<file path="src/rtl/pipeline_hazard_ctrl_pkg.sv">
// pipeline_hazard_ctrl_pkg: shared FSM state encoding and register constants for the hazard controller.
package pipeline_hazard_ctrl_pkg;
  typedef enum logic [1:0] {
    ST_RUN      = 2'd0,
    ST_BUBBLE   = 2'd1,
    ST_MEM_WAIT = 2'd2,
    ST_TIMEOUT  = 2'd3
  } state_e;
  localparam logic [4:0] REG_X0 = 5'd0;
endpackage

</file>
<file path="src/rtl/pipeline_hazard_ctrl_load_use.sv">
// hazard_load_use_detect: combinational load-use hazard between the ID instruction and a load in EX.
module hazard_load_use_detect
  import pipeline_hazard_ctrl_pkg::*;
(
  input  logic [4:0] rs1_i,
  input  logic [4:0] rs2_i,
  input  logic       rs1_used_i,
  input  logic       rs2_used_i,
  input  logic [4:0] rd_i,
  input  logic       reg_wb_en_i,
  input  logic       is_load_i,
  output logic       hazard_o
);
  always_comb begin
    hazard_o = is_load_i & reg_wb_en_i & (rd_i != REG_X0) &
               ((rs1_used_i & (rs1_i == rd_i)) | (rs2_used_i & (rs2_i == rd_i)));
  end
endmodule

</file>
<file path="src/rtl/pipeline_hazard_ctrl.sv">
// pipeline_hazard_ctrl: stall/flush controller for IF/ID and ID/EX; HAZARD_PERF_CNT_EN adds perf counters.
module pipeline_hazard_ctrl
  import pipeline_hazard_ctrl_pkg::*;
#(
  parameter int MEM_TIMEOUT = 255,
  parameter int PERF_CNT_W  = 32
) (
  input  logic       clk_i,
  input  logic       rst_i,
  input  logic [4:0] rs1_label_if_id_i,
  input  logic [4:0] rs2_label_if_id_i,
  input  logic       rs1_used_if_id_i,
  input  logic       rs2_used_if_id_i,
  input  logic [4:0] rd_id_ex_i,
  input  logic       reg_wb_en_id_ex_i,
  input  logic       is_load_instruction_id_ex_i,
  input  logic       branch_taken_ex_i,
  input  logic       imem_busy_i,
  input  logic       dmem_busy_i,
  output logic       busywait_o,
  output logic       stall_pc_o,
  output logic       stall_if_id_o,
  output logic       flush_if_id_o,
  output logic       flush_id_ex_o,
  output logic       mem_timeout_o,
  output logic [1:0] state_o
`ifdef HAZARD_PERF_CNT_EN
  ,
  output logic [PERF_CNT_W-1:0] bubble_cnt_o,
  output logic [PERF_CNT_W-1:0] flush_cnt_o,
  output logic [PERF_CNT_W-1:0] memstall_cnt_o
`endif
);
  localparam int CNT_W = $clog2(MEM_TIMEOUT + 1);
  localparam logic [CNT_W-1:0] CNT_MAX = '1;
  localparam logic [CNT_W-1:0] CNT_LIM = CNT_W'(MEM_TIMEOUT);
  state_e state_q, state_d;
  logic [CNT_W-1:0] cnt_q, cnt_d;
  logic pend_q, pend_d, timeout_q, timeout_d;
  logic hazard, busy, bubble_ev, flush_ev;
  hazard_load_use_detect u_detect (
    .rs1_i       (rs1_label_if_id_i),
    .rs2_i       (rs2_label_if_id_i),
    .rs1_used_i  (rs1_used_if_id_i),
    .rs2_used_i  (rs2_used_if_id_i),
    .rd_i        (rd_id_ex_i),
    .reg_wb_en_i (reg_wb_en_id_ex_i),
    .is_load_i   (is_load_instruction_id_ex_i),
    .hazard_o    (hazard)
  );
  always_comb begin
    busy          = imem_busy_i | dmem_busy_i;
    state_d       = state_q;
    cnt_d         = cnt_q;
    pend_d        = pend_q;
    timeout_d     = timeout_q;
    busywait_o    = 1'b0;
    stall_pc_o    = 1'b0;
    stall_if_id_o = 1'b0;
    flush_if_id_o = 1'b0;
    flush_id_ex_o = 1'b0;
    bubble_ev     = 1'b0;
    flush_ev      = 1'b0;
    if (state_q == ST_TIMEOUT) begin
      busywait_o = 1'b1;
    end else if (busy) begin
      busywait_o = 1'b1;
      pend_d     = pend_q | branch_taken_ex_i;
      if (state_q == ST_MEM_WAIT) begin
        cnt_d = (cnt_q == CNT_MAX) ? cnt_q : cnt_q + CNT_W'(1);
        if (cnt_d == CNT_LIM) begin
          state_d   = ST_TIMEOUT;
          timeout_d = 1'b1;
        end
      end else begin
        cnt_d   = CNT_W'(1);
        state_d = ST_MEM_WAIT;
      end
    end else begin
      // Memory released: RUN rules apply in this same cycle.
      cnt_d   = '0;
      state_d = ST_RUN;
      if (branch_taken_ex_i | pend_q) begin
        flush_if_id_o = 1'b1;
        flush_id_ex_o = 1'b1;
        pend_d        = 1'b0;
        flush_ev      = 1'b1;
      end else if (hazard && state_q != ST_BUBBLE) begin
        stall_pc_o    = 1'b1;
        stall_if_id_o = 1'b1;
        flush_id_ex_o = 1'b1;
        state_d       = ST_BUBBLE;
        bubble_ev     = 1'b1;
      end
    end
    if (rst_i) begin
      busywait_o    = 1'b0;
      stall_pc_o    = 1'b0;
      stall_if_id_o = 1'b0;
      flush_if_id_o = 1'b1;
      flush_id_ex_o = 1'b1;
    end
    mem_timeout_o = timeout_q;
    state_o       = state_q;
  end
`ifdef HAZARD_PERF_CNT_EN
  logic [PERF_CNT_W-1:0] bubble_cnt_q, flush_cnt_q, memstall_cnt_q;
  logic [PERF_CNT_W-1:0] bubble_cnt_d, flush_cnt_d, memstall_cnt_d;
  always_comb begin
    bubble_cnt_d   = bubble_cnt_q + PERF_CNT_W'(bubble_ev);
    flush_cnt_d    = flush_cnt_q + PERF_CNT_W'(flush_ev);
    memstall_cnt_d = memstall_cnt_q + PERF_CNT_W'(busywait_o);
    bubble_cnt_o   = bubble_cnt_q;
    flush_cnt_o    = flush_cnt_q;
    memstall_cnt_o = memstall_cnt_q;
  end
  always_ff @(posedge clk_i) begin
    if (rst_i) begin
      bubble_cnt_q   <= '0;
      flush_cnt_q    <= '0;
      memstall_cnt_q <= '0;
    end else begin
      bubble_cnt_q   <= bubble_cnt_d;
      flush_cnt_q    <= flush_cnt_d;
      memstall_cnt_q <= memstall_cnt_d;
    end
  end
`else
`endif
  always_ff @(posedge clk_i) begin
    if (rst_i) begin
      state_q   <= ST_RUN;
      cnt_q     <= '0;
      pend_q    <= 1'b0;
      timeout_q <= 1'b0;
    end else begin
      state_q   <= state_d;
      cnt_q     <= cnt_d;
      pend_q    <= pend_d;
      timeout_q <= timeout_d;
    end
  end
endmodule

</file>
<file path="config.mk">
export PLATFORM = asap7
export DESIGN_NAME = pipeline_hazard_ctrl
export DESIGN_NICKNAME = d
export VERILOG_FILES = /design/src/rtl/pipeline_hazard_ctrl_pkg.sv /design/src/rtl/pipeline_hazard_ctrl_load_use.sv /design/src/rtl/pipeline_hazard_ctrl.sv
export SDC_FILE = /design/constraint.sdc
export NUM_CORES = 1
export LEC_CHECK = 0
export BUFFER_PORTS_ARGS = -buffer_cell BUFx2_ASAP7_75t_R
export CAP_MARGIN = 15
export CORE_MARGIN = 1
export CORE_UTILIZATION = 50
export CORNER = BC
export CTS_CLUSTER_SIZE = 28
export DETAILED_ROUTE_END_ITERATION = 16
export HOLD_SLACK_MARGIN = 3.0
export PLACE_DENSITY = 0.8
export SLEW_MARGIN = 20
export SYNTH_ARGS = -nofsm -noshare
export SYNTH_HDL_FRONTEND = slang
export SYNTH_SLANG_ARGS = --single-unit
</file>
<file path="constraint.sdc">
# times in ps, capacitances in fF
create_clock -name clk_i -period 380 [get_ports clk_i]
set_input_delay 38 -clock clk_i [delete_from_list [all_inputs] [get_ports clk_i]]
set_output_delay 38 -clock clk_i [all_outputs]
set_load 2 [all_outputs]
</file>
==> results of run 1 <==
worst register-to-register path, stage delays in order, from the launching register on:
cell	delay [ps]
DFFHQNx1	52
OR4x2	44
OR2x2	23
OR3x1	25
OA22x2	22
NOR2x2	7
cells in the final DEF (no fill, tap or decap), drive strengths merged:
cell     n
OAI21    1
OAI22    1
OR3      5
OA31     1
DFFHQN  12
OR4      5
AOI211   4
BUF     35
AO32     1
AO21    10
AOI21    1
AND4     3
OA21     9
OA22     3
AND2     4
NAND2    3
NOR2     8
XNOR2   10
AND3     2
INV     13
OR2      5
OR5      2
kinds of logic (layout without fill, tap and decap cells):
| group | after synthesis | in the layout | share of synthesized area [%] |
|---|---|---|---|
| flip-flops | 12 | 12 | 26.5 |
| AO/OA/AOI/OAI | 31 | 31 | 27.7 |
| buffers and inverters | 17 | 48 | 6.75 |
| XOR/XNOR | 10 | 10 | 12.2 |
| AND/OR/NAND/NOR | 37 | 37 | 26.9 |
registers in the layout, indices dropped and copies added (netlist names):
register / count
cnt_q: 8
mem_timeout_o: 1
pend_q: 1
state_o: 2
final cells by class:
cell class,instances,area (µm²)
fillers,155,8.15
multi-input cells,78,8.79
repair buffers,31,2.26
flip-flops and latches,12,3.50
inverters,13,0.583
well taps,36,1.05
clock buffers,4,0.335
power by group through the flow:
stage                     Combinational, W  Clock [W]  Sequential [W]
after CTS                        0.0000264  0.0000348       0.0000494
after global placement           0.0000261          0       0.0000512
final                            0.0000263  0.0000345       0.0000494
after global routing             0.0000275  0.0000365       0.0000495
after floorplan                  0.0000175          0       0.0000510
after detailed placement         0.0000264          0       0.0000512
stage by stage:
step	cells	power [W]	instance area, µm²	setup WS [ps]	hold WS (ps)
after detailed placement	170	0.0000776	16.2	173	36.9
after global placement	170	0.0000773	16.2	174	36.3
after CTS	174	0.000111	16.5	147	26.1
final	174	0.000110	16.5	148	26.4
after floorplan	107	0.0000685	13.2	186	35.3
after global routing	174	0.000114	16.5	141	25.4
routing by layer:
| metal | up-vias | routed length (µm) |
|---|---|---|
| M1 | 436 | - |
| M3 | 53 | 116 |
| M4 | 27 | 13 |
| M6 | 0 | 0 |
| M5 | 0 | 28 |
| M7 | - | 0 |
| M2 | 520 | 87 |
worst paths after layout:
check | start | endpoint | slack [ps] | cells past startpoint
max | state_o[1] | flush_id_ex_o | 148 | 5
min | imem_busy_i | state_o[0] | 26 | 3
max reg2reg | cnt_q[2] | cnt_q[7] | 198 | 5
min reg2reg | mem_timeout_o | mem_timeout_o | 37 | 1
==> metrics.md, run 1 <==
| Metric | Value |
|---|---|
| Final count of hold timing violations | 0 |
| Worst path slowest cell | DFFHQNx1 |
| CTS tree | built |
| Starting density of the core | 53.4% |
| Routed Antenna Nets | 0 |
| CORE AREA | between 20 and 25 µm² |
| TNS Setup | 0 ps |
| M3 GRT Util | around an eighth |
| Lkg Pwr | 10.2 nW |
| Synth area leaders | DFFHQNx1 27%, XNOR2x2 12%, OA21x2 7.0% |
| Hold WC Path Type | in -> reg |
| Post-synth top area share | 26.5% |
| Clk slew on worst S/H paths | around 17 ps |
| Fmax | 4310 MHz |
| Average wire per standard cell | 1.42 µm |
| Worst path cell trace | OR2x2 -> AND2x2 -> AO21x1 -> AO21x1 -> BUFx2 |
| CP Capture Type | output port |
| Synth warn | 1 |
| Final Cycle Share | roughly three fifths |
| Syn Nets | 131 |
| DR iter-0 viols | 35 |
| Async SR Flop Fraction | 0% |
| First-pass GRT wire length | ~430 µm |
| Final Util | between 60% and 70% |
| Peak supply drop | 3.00 mV |
| Clock Sink Count | 12 |
| Hold buffer count at cts | 0 |
| P_sw | between 0.00002 and 0.00003 W |
| Unrepaired setup endpoints after global routing | no |
| Vias | 1036 |
| Seq pwr share | between 40 and 50% |
| Vias in the first global route | roughly 1.1k |
| Post-synthesis instance total | between 100 and 150 |
| Tightest Pin Transition | about 55 ps |
| # rows | 18 |
| I/O Buffers | 31 |
| N_diodes | 0 |
| Worst setup path class | reg -> out |
| Insertion delay to the later sink of the worst-skew pair | between 30 and 40 ps |
| Worst Path Buf+Inv | 1 |
| Library cells used by synthesis | 27 |
| Cts repair resizes | 0 |
| Syn Area/Cell | about 0.12 µm² |
| Gr usage total | about 6.7% |
| M4 GRT Util | 1.65% |
| Cell area after synthesis | 13.2 µm² |
| CP top delay family | simple AND/OR/NAND/NOR gates |
| H-tree Lvls | 1 |
| Seq cells post-synth | 12 |
| Global route overflow | 0 |
| Longest Clk Path Bufs | 2 |
| Largest net degree at the start of global routing | 14 |
| Share of total power in combinational logic | 23.9% |
| Setup Skew | 2.09 ps |
| Internal power | 0.0000812 W |
| Final max-slew violation count | 0 |
| Setup repair bufs after CTS | 0 |
| Top Ports | 32 |
| Main synth FF type | DFFHQNx1 |
| Slowest cell delay on critical path | around 53 ps |
| Post-route minimum period | 232 ps |
| Slew margin rel. | 82.8% |
| Drt drc | 0 |
| CP dominant cell by count | AO21x1 |
| Layout overhead on the synthesized area | 25.3% |
| Share of layout cells above drive strength 1 | 52.2% |
| Drt pass-1 iters | 2 |
| Post-synthesis sequential area ratio | a little over a quarter |
| Clock power share | ~31% |
| CP Data Required Time | 342 ps |
| Largest area contributor in the netlist | DFFHQNx1 |
| Final setup viols | 0 |
| Die width | around 7.1 µm |
| Inserted Clock Buffers | 3 |
| Worst-path maximum fanout | 10 |
| HPWL Detailed | about 200 µm |
| Pwr per Cell Area | approximately 6700 mW/mm² |
| GR Util M2 | 12.7% |
| Busiest grt layer | M3 |
| Status | complete, no violations |
| Net Sw Frac | a little over a quarter |
| Critical path startpoint category | flip-flop |
| Synth top cells by count | 12 x DFFHQNx1, 12 x INVx1, 10 x AO21x1, 10 x XNOR2x2, 9 x OA21x2 |
| Die H | roughly 7.1 µm |
| Max-cap violations | 0 |
| Root Driver | BUFx2 |
| Post-Route WL | ~250 µm |
| Die ar. | slightly above 50 µm² |
| GPL Wtd Cong | between 0.4 and 0.5 |
| DR vias/cell | 5.95 |
| Nets | 163 |
| WP data arrival | 194 ps |
No activity file was read; power rests on OpenSTA's default activity.
==> run 2: changes to the inputs <==
--- a/config.mk
+++ b/config.mk
@@ -8,12 +8,12 @@
 export BUFFER_PORTS_ARGS = -buffer_cell BUFx2_ASAP7_75t_R
 export CAP_MARGIN = 15
 export CORE_MARGIN = 1
-export CORE_UTILIZATION = 50
+export CORE_UTILIZATION = 46
 export CORNER = BC
 export CTS_CLUSTER_SIZE = 28
 export DETAILED_ROUTE_END_ITERATION = 16
 export HOLD_SLACK_MARGIN = 3.0
-export PLACE_DENSITY = 0.8
+export PLACE_DENSITY = 0.77
 export SLEW_MARGIN = 20
 export SYNTH_ARGS = -nofsm -noshare
 export SYNTH_HDL_FRONTEND = slang
==> constraint.sdc (replaced) <==
# times in ps, capacitances in fF
create_clock -name clk_i -period 195 [get_ports clk_i]
set_input_delay 19.5 -clock clk_i [delete_from_list [all_inputs] [get_ports clk_i]]
set_output_delay 19.5 -clock clk_i [all_outputs]
set_load 2 [all_outputs]
==> metrics.md, run 2 (synthesis results as in run 1) <==
| Metric | Value |
|---|---|
| Tightest Pin Transition | 35.9 ps |
| GPL Wtd Cong | between 0.5 and 0.6 |
| Unrepaired setup endpoints after global routing | yes |
| Root Driver | BUFx2 |
| CP Data Required Time | between 150 and 200 ps |
| Final max-slew violation count | 0 |
| # rows | 19 |
| Worst path slowest cell | DFFHQNx1 |
| Drt drc | 0 |
| HPWL Detailed | about 210 µm |
| Final Util | about 64% |
| Max FFs per register | 8 |
| Worst path cell trace | INVx2 -> NAND2x1 -> AND4x1 -> AND2x2 -> AND3x1 -> BUFx3 |
| Longest Clk Path Bufs | 2 |
| Largest net degree at the start of global routing | 13 |
| Slew margin rel. | 88.8% |
| TNS Setup | 0 ps |
| Die width | 7.35 µm |
| WHS Endpoint | state_o[0] |
| Fmax | about 5300 MHz |
| Setup Skew | between 1.5 and 2 ps |
| Busiest grt layer | M2 |
| Hold wc startpoint | imem_busy_i |
| CORE AREA | 27.1 µm² |
| Starting density of the core | approximately half |
| Share of total power in combinational logic | between 20% and 30% |
| Reg2reg end | cnt_q[7] |
| CP Capture Type | output port |
| Drt pass-1 iters | 3 |
| Worst slack, placed | between 15 and 20 ps |
| WP data arrival | between 150 and 200 ps |
| Final count of hold timing violations | 0 |
| Lkg Pwr | 11.4 nW |
| Vias | 1057 |
| Critical path startpoint category | flip-flop |
| Layout overhead on the synthesized area | 32.1% |
| Final setup viols | 0 |
| Reg with most FFs | cnt_q |
| Net Sw Frac | between 20% and 30% |
| Vias in the first global route | 1162 |
| Reg2Reg Setup Slack | roughly 19 ps |
| Routed Antenna Nets | 0 |
| I/O Buffers | 31 |
| Clock power share | about 30% |
| Status | complete, no violations |
| Post-Route WL | 257 µm |
| Die ar. | around 54 µm² |
| Final WS setup | about 5.7 ps |
| CTS tree | built |
| Inserted Clock Buffers | 3 |
| Slowest cell delay on critical path | approximately 46 ps |
| Pwr per Cell Area | between 10000 and 15000 mW/mm² |
| FF-to-FF path depth | 5 |
| Commonest non-fill, non-tap cell in the layout | BUFx2 |
| N_diodes | 0 |
| Peak supply drop | about 6.9 mV |
| Internal power | approximately 0.00016 W |
| First-pass GRT wire length | around 460 µm |
| DR iter-0 viols | 66 |
| Average wire per standard cell | ~1.4 µm |
| M3 wire length | between 100 and 150 µm |
| M4 GRT Util | around 3.7% |
| Seq pwr share | around 44% |
| P_sw | roughly 0.000056 W |
| Insertion delay to the later sink of the worst-skew pair | between 30 and 40 ps |
| Global route overflow | 0 |
| Clk slew on worst S/H paths | between 15 and 20 ps |
| FILL cells | 140 |
| DR WL M4 | a little over 30 µm |
| Final Cycle Share | a little over nine tenths |
| Top Ports | 32 |
| GR Util M2 | between 10% and 20% |
| Max-cap violations | 0 |
| Share of layout cells above drive strength 1 | ~56% |
| Nets | between 150 and 200 |
| Die H | about 7.4 µm |
| DR vias/cell | roughly 5.7 |
| H-tree Lvls | 1 |
| Gr usage total | about 6.7% |
| Clock Sink Count | 12 |
| Reg-to-reg startpoint | cnt_q[1] |
| Most frequent cells in the layout | 32 x BUFx2, 12 x INVx1, 11 x DFFHQNx1, 11 x BUFx3 |
| WL M2 | between 90 and 100 µm |
| Worst-path maximum fanout | 3 |
| Hold WC Path Type | in -> reg |
| Post-route minimum period | 189 ps |
| Worst hold path stage count | 3 |
| Worst setup path class | reg -> out |
| M3 GRT Util | ~13% |
[run 2: power groups by stage]
stage	clock [W]	combinational, W	sequential, W
after floorplan	0	0.0000342	0.0000994
after global placement	0	0.0000517	0.0000996
after detailed placement	0	0.0000521	0.0000996
after CTS	0.0000671	0.0000535	0.0000960
after global routing	0.0000694	0.0000563	0.0000961
final	0.0000664	0.0000540	0.0000960
[run 2: layout make-up]
| class | count | area (µm²) | share of cell area (%) |
|---|---|---|---|
| Timing Repair Buffer | 40 | 3.08 | 17.7 |
| Sequential cell | 12 | 3.51 | 20.2 |
| Multi-Input combinational cell | 78 | 8.79 | 50.5 |
| Clock buffer | 4 | 0.335 | 1.93 |
| Tap cell | 38 | 1.11 | 6.37 |
| Inverter | 13 | 0.583 | 3.35 |
[run 2: how the worst max path moves through the flow]
stage	start	endpoint	slack (ps)	cells after the start
final	state_o[0]	stall_if_id_o	6	6
after detailed placement	cnt_q[1]	cnt_q[7]	17	5
after floorplan	cnt_q[2]	cnt_q[7]	21	5
after CTS	state_o[0]	stall_if_id_o	1	6
after global placement	cnt_q[1]	cnt_q[7]	20	5
after global routing	state_o[0]	stall_if_id_o	-2	6
[run 2: through the flow]
step | total power [W] | instances | cell area [µm²] | hold WS, ps
floorplan | 0.000134 | 107 | 13.2 | 27.3
global placement | 0.000151 | 177 | 16.7 | 36.2
detailed placement | 0.000152 | 177 | 16.7 | 36.8
CTS | 0.000217 | 184 | 17.3 | 5.96
global route | 0.000222 | 185 | 17.4 | 8.06
finish | 0.000216 | 185 | 17.4 | 8.32
[run 2: routing by layer]
metal | part of all wire [%] | up-vias
M7 | 0 | -
M6 | 0 | 0
M5 | 5.8 | 0
M4 | 12 | 18
M3 | 45 | 67
M2 | 37 | 518
M1 | - | 454
[run 2: critical path: cells and delay by family (launching register included)]
| family | cells | cell delay (ps) |
|---|---|---|
| DFF | 1 | 46 |
| buffers and inverters | 2 | 24 |
| and+or+nand+nor | 4 | 69 |
[run 2: what timing repair did]
| action | in CTS | in global routing |
|---|---|---|
| resized for setup | 1 | 2 |
| pin swaps | 0 | 3 |
| endpoints found under the setup margin | 3 | 2 |
| setup buffers | 3 | 1 |
| hold buffers | 0 | 0 |
==> run 3: changes to the inputs <==
--- a/config.mk
+++ b/config.mk
@@ -5,11 +5,14 @@
 export SDC_FILE = /design/constraint.sdc
 export NUM_CORES = 1
 export LEC_CHECK = 0
+export ABC_AREA = 1
 export BUFFER_PORTS_ARGS = -buffer_cell BUFx2_ASAP7_75t_R
 export CAP_MARGIN = 15
+export CORE_ASPECT_RATIO = 1.5
 export CORE_MARGIN = 1
-export CORE_UTILIZATION = 46
+export CORE_UTILIZATION = 47
 export CORNER = BC
+export CTS_CLUSTER_DIAMETER = 25
 export CTS_CLUSTER_SIZE = 28
 export DETAILED_ROUTE_END_ITERATION = 16
 export HOLD_SLACK_MARGIN = 3.0
==> metrics.md, run 3 <==
| Metric | Value |
|---|---|
| Post-Route WL | around 290 µm |
| Async SR Flop Fraction | 0% |
| Clk slew on worst S/H paths | 18 ps |
| GPL Wtd Cong | approximately 0.5 |
| Fmax | 5220 MHz |
| Layout overhead on the synthesized area | 31.1% |
| Root Driver | BUFx2 |
| Main synth FF type | DFFHQNx1 |
| Seq cells post-synth | 12 |
| Final Util | 65.6% |
| Status | complete, no violations |
| WL M2 | 100 µm |
| I/O Buffers | 31 |
| Post-synth top area share | between 20% and 30% |
| Starting density of the core | between 50% and 60% |
| First-pass GRT wire length | between 500 and 600 µm |
| Drt pass-1 iters | 3 |
| Cell area after synthesis | about 15 µm² |
| Reg-to-reg startpoint | cnt_q[3] |
| Die ar. | around 58 µm² |
| Insertion delay to the later sink of the worst-skew pair | 30 ps |
| M3 wire length | 154 µm |
| Pwr per Cell Area | 11500 mW/mm² |
| HPWL Detailed | approximately 250 µm |
| Hold WC Path Type | in -> reg |
| CP Capture Type | output port |
| CP endpoint | stall_pc_o |
| Vias | around 1.1k |
| Library cells used by synthesis | 24 |
| Most frequent cells in the layout | 34 x BUFx2, 19 x INVx1, 19 x NOR2x1 |
| Syn Area/Cell | approximately 0.12 µm² |
| Max-cap violations | 0 |
| Reg2reg end | mem_timeout_o |
| Die H | between 8 and 9 µm |
| Largest area contributor in the netlist | DFFHQNx1 |
| Critical path startpoint category | flip-flop |
| Final hold slack | between 4 and 5 ps |
| Largest net degree at the start of global routing | 10 |
| CORE AREA | 29.0 µm² |
| Hold buffer count at cts | 0 |
| Drt drc | 0 |
| Commonest non-fill, non-tap cell in the layout | BUFx2 |
| Die width | between 6 and 7 µm |
| Setup Skew | 1.97 ps |
| CP Data Required Time | approximately 180 ps |
| Vias in the first global route | between 1k and 1.5k |
| Lkg Pwr | between 10 and 15 nW |
| Final Cycle Share | 98.3% |
| Peak supply drop | 2.95 mV |
| TNS Setup | 0 ps |
| Average wire per standard cell | 1.34 µm |
| Clock Sink Count | 12 |
| Crit. Startpoint | state_o[1] |
| Worst-path maximum fanout | 3 |
| WP data arrival | around 170 ps |
| Final count of hold timing violations | 0 |
| DR WL M4 | around 18 µm |
| FF-to-FF path depth | 7 |
| DR iter-0 viols | 4 |
| Synth top cells by count | 20 x INVx1, 19 x NOR2x1, 12 x DFFHQNx1 |
| Synth area leaders | DFFHQNx1 24%, NOR2x1 11%, AO21x1 6.6% |
| Slew margin rel. | 87.7% |
| Routed Antenna Nets | 0 |
| H-tree Lvls | 1 |
| Inserted Clock Buffers | 3 |
| Synth warn | 1 |
| Longest Clk Path Bufs | 2 |
| Final setup viols | 0 |
| Reg with most FFs | cnt_q |
| Post-route cell area | around 19 µm² |
| Unrepaired setup endpoints after global routing | yes |
| DR vias/cell | 5.25 |
| Top Ports | 32 |
| Max FFs per register | 8 |
| Post-synthesis sequential area ratio | roughly 24% |
| Post-route minimum period | about 190 ps |
| Global route overflow | 0 |
| Tightest Pin Transition | around 39 ps |
| Final max-slew violation count | 0 |
| # rows | 24 |
| CTS tree | built |
| N_diodes | 0 |
| Post-synthesis instance total | around 130 |
| Nets | about 190 |
| Pwr Total | roughly 0.00022 W |
| Syn Nets | 150 |
| Worst setup path class | reg -> out |
| Gr usage total | under 10% |
| Reg2Reg Setup Slack | around 23 ps |
| Placed Area | around 18 µm² |
| Share of layout cells above drive strength 1 | between 30% and 40% |
| Most frequent cell after synthesis | INVx1 |
## run 3: changes by cell type in the layout (fill, tap and decap cells not counted), moves of 4 or more
cell,delta
OR2x2,-5
OAI21x1,+7
AOI211x1,-4
OR3x1,-4
INVx1,+7
NAND2x1,+7
AOI21x1,+6
OA21x2,-5
XNOR2x2,-5
NOR2x1,+12
## run 3: report_power, final
part | internal (W) | switching, W
sequential | 0.0000942 | 0.00000221
clock | 0.0000330 | 0.0000325
combinational | 0.0000295 | 0.0000280
## run 3: worst max-delay path: stages, from the launching register on
cell,delay [ps]
DFFHQNx1,42
INVx2,11
OA211x2,22
OAI21x1,9
AOI21x1,14
AND4x1,26
BUFx2,17
## run 3: cell type report
class / count / area [µm²]
Multi-Input combinational cell: 90 / 9.80
Inverter: 21 / 0.948
Timing Repair Buffer: 40 / 3.05
Clock buffer: 4 / 0.335
Fill cell: 172 / 10.0
Tap cell: 48 / 1.40
Sequential cell: 12 / 3.51
## run 3: worst min path at each step
stage,slack (ps),startpoint,end,depth (start not counted)
floorplan,35,branch_taken_ex_i,pend_q,3
global route,5,rst_i,cnt_q[1],2
detailed placement,37,mem_timeout_o,mem_timeout_o,1
CTS,4,rst_i,cnt_q[6],2
global placement,37,mem_timeout_o,mem_timeout_o,1
finish,4,rst_i,cnt_q[6],2
## run 3: metrics by stage
step	std cells	worst slack, ps
after floorplan	126	20.8
after detailed placement	205	22.9
final	215	3.40
after global routing	215	-2.35
after global placement	205	27.4
after CTS	210	-0.583
## run 3: kinds of logic (layout without fill, tap and decap cells)
kind of cell              after synthesis  count (layout)  share of synthesized area, %
and+or+nand+nor                        50              50                          35.3
AOI/OAI and AO/OA                      33              33                          24.3
buffers and inverters                  24              65                          8.43
DFF                                    12              12                          24.1
xor gates and xnor gates                7               7                          7.83
## run 3: timing repair
| item | CTS | global route |
|---|---|---|
| setup endpoints to repair | 3 | 4 |
| setup buffers | 1 | 5 |
| endpoints found under the hold margin | 0 | 0 |
| gates resized for setup | 1 | 1 |
| pin swaps | 1 | 1 |
## run 3: metal layers
metal  vias to the layer above  part of all wire (%)  GRT usage, %
M3                          55                    53          14.9
M2                         572                    35          12.7
M4                          17                   6.2          1.56
M5                           0                   5.5          3.08
M6                           0                     0             0
M1                         484                     -             -
M7                           -                     0             0
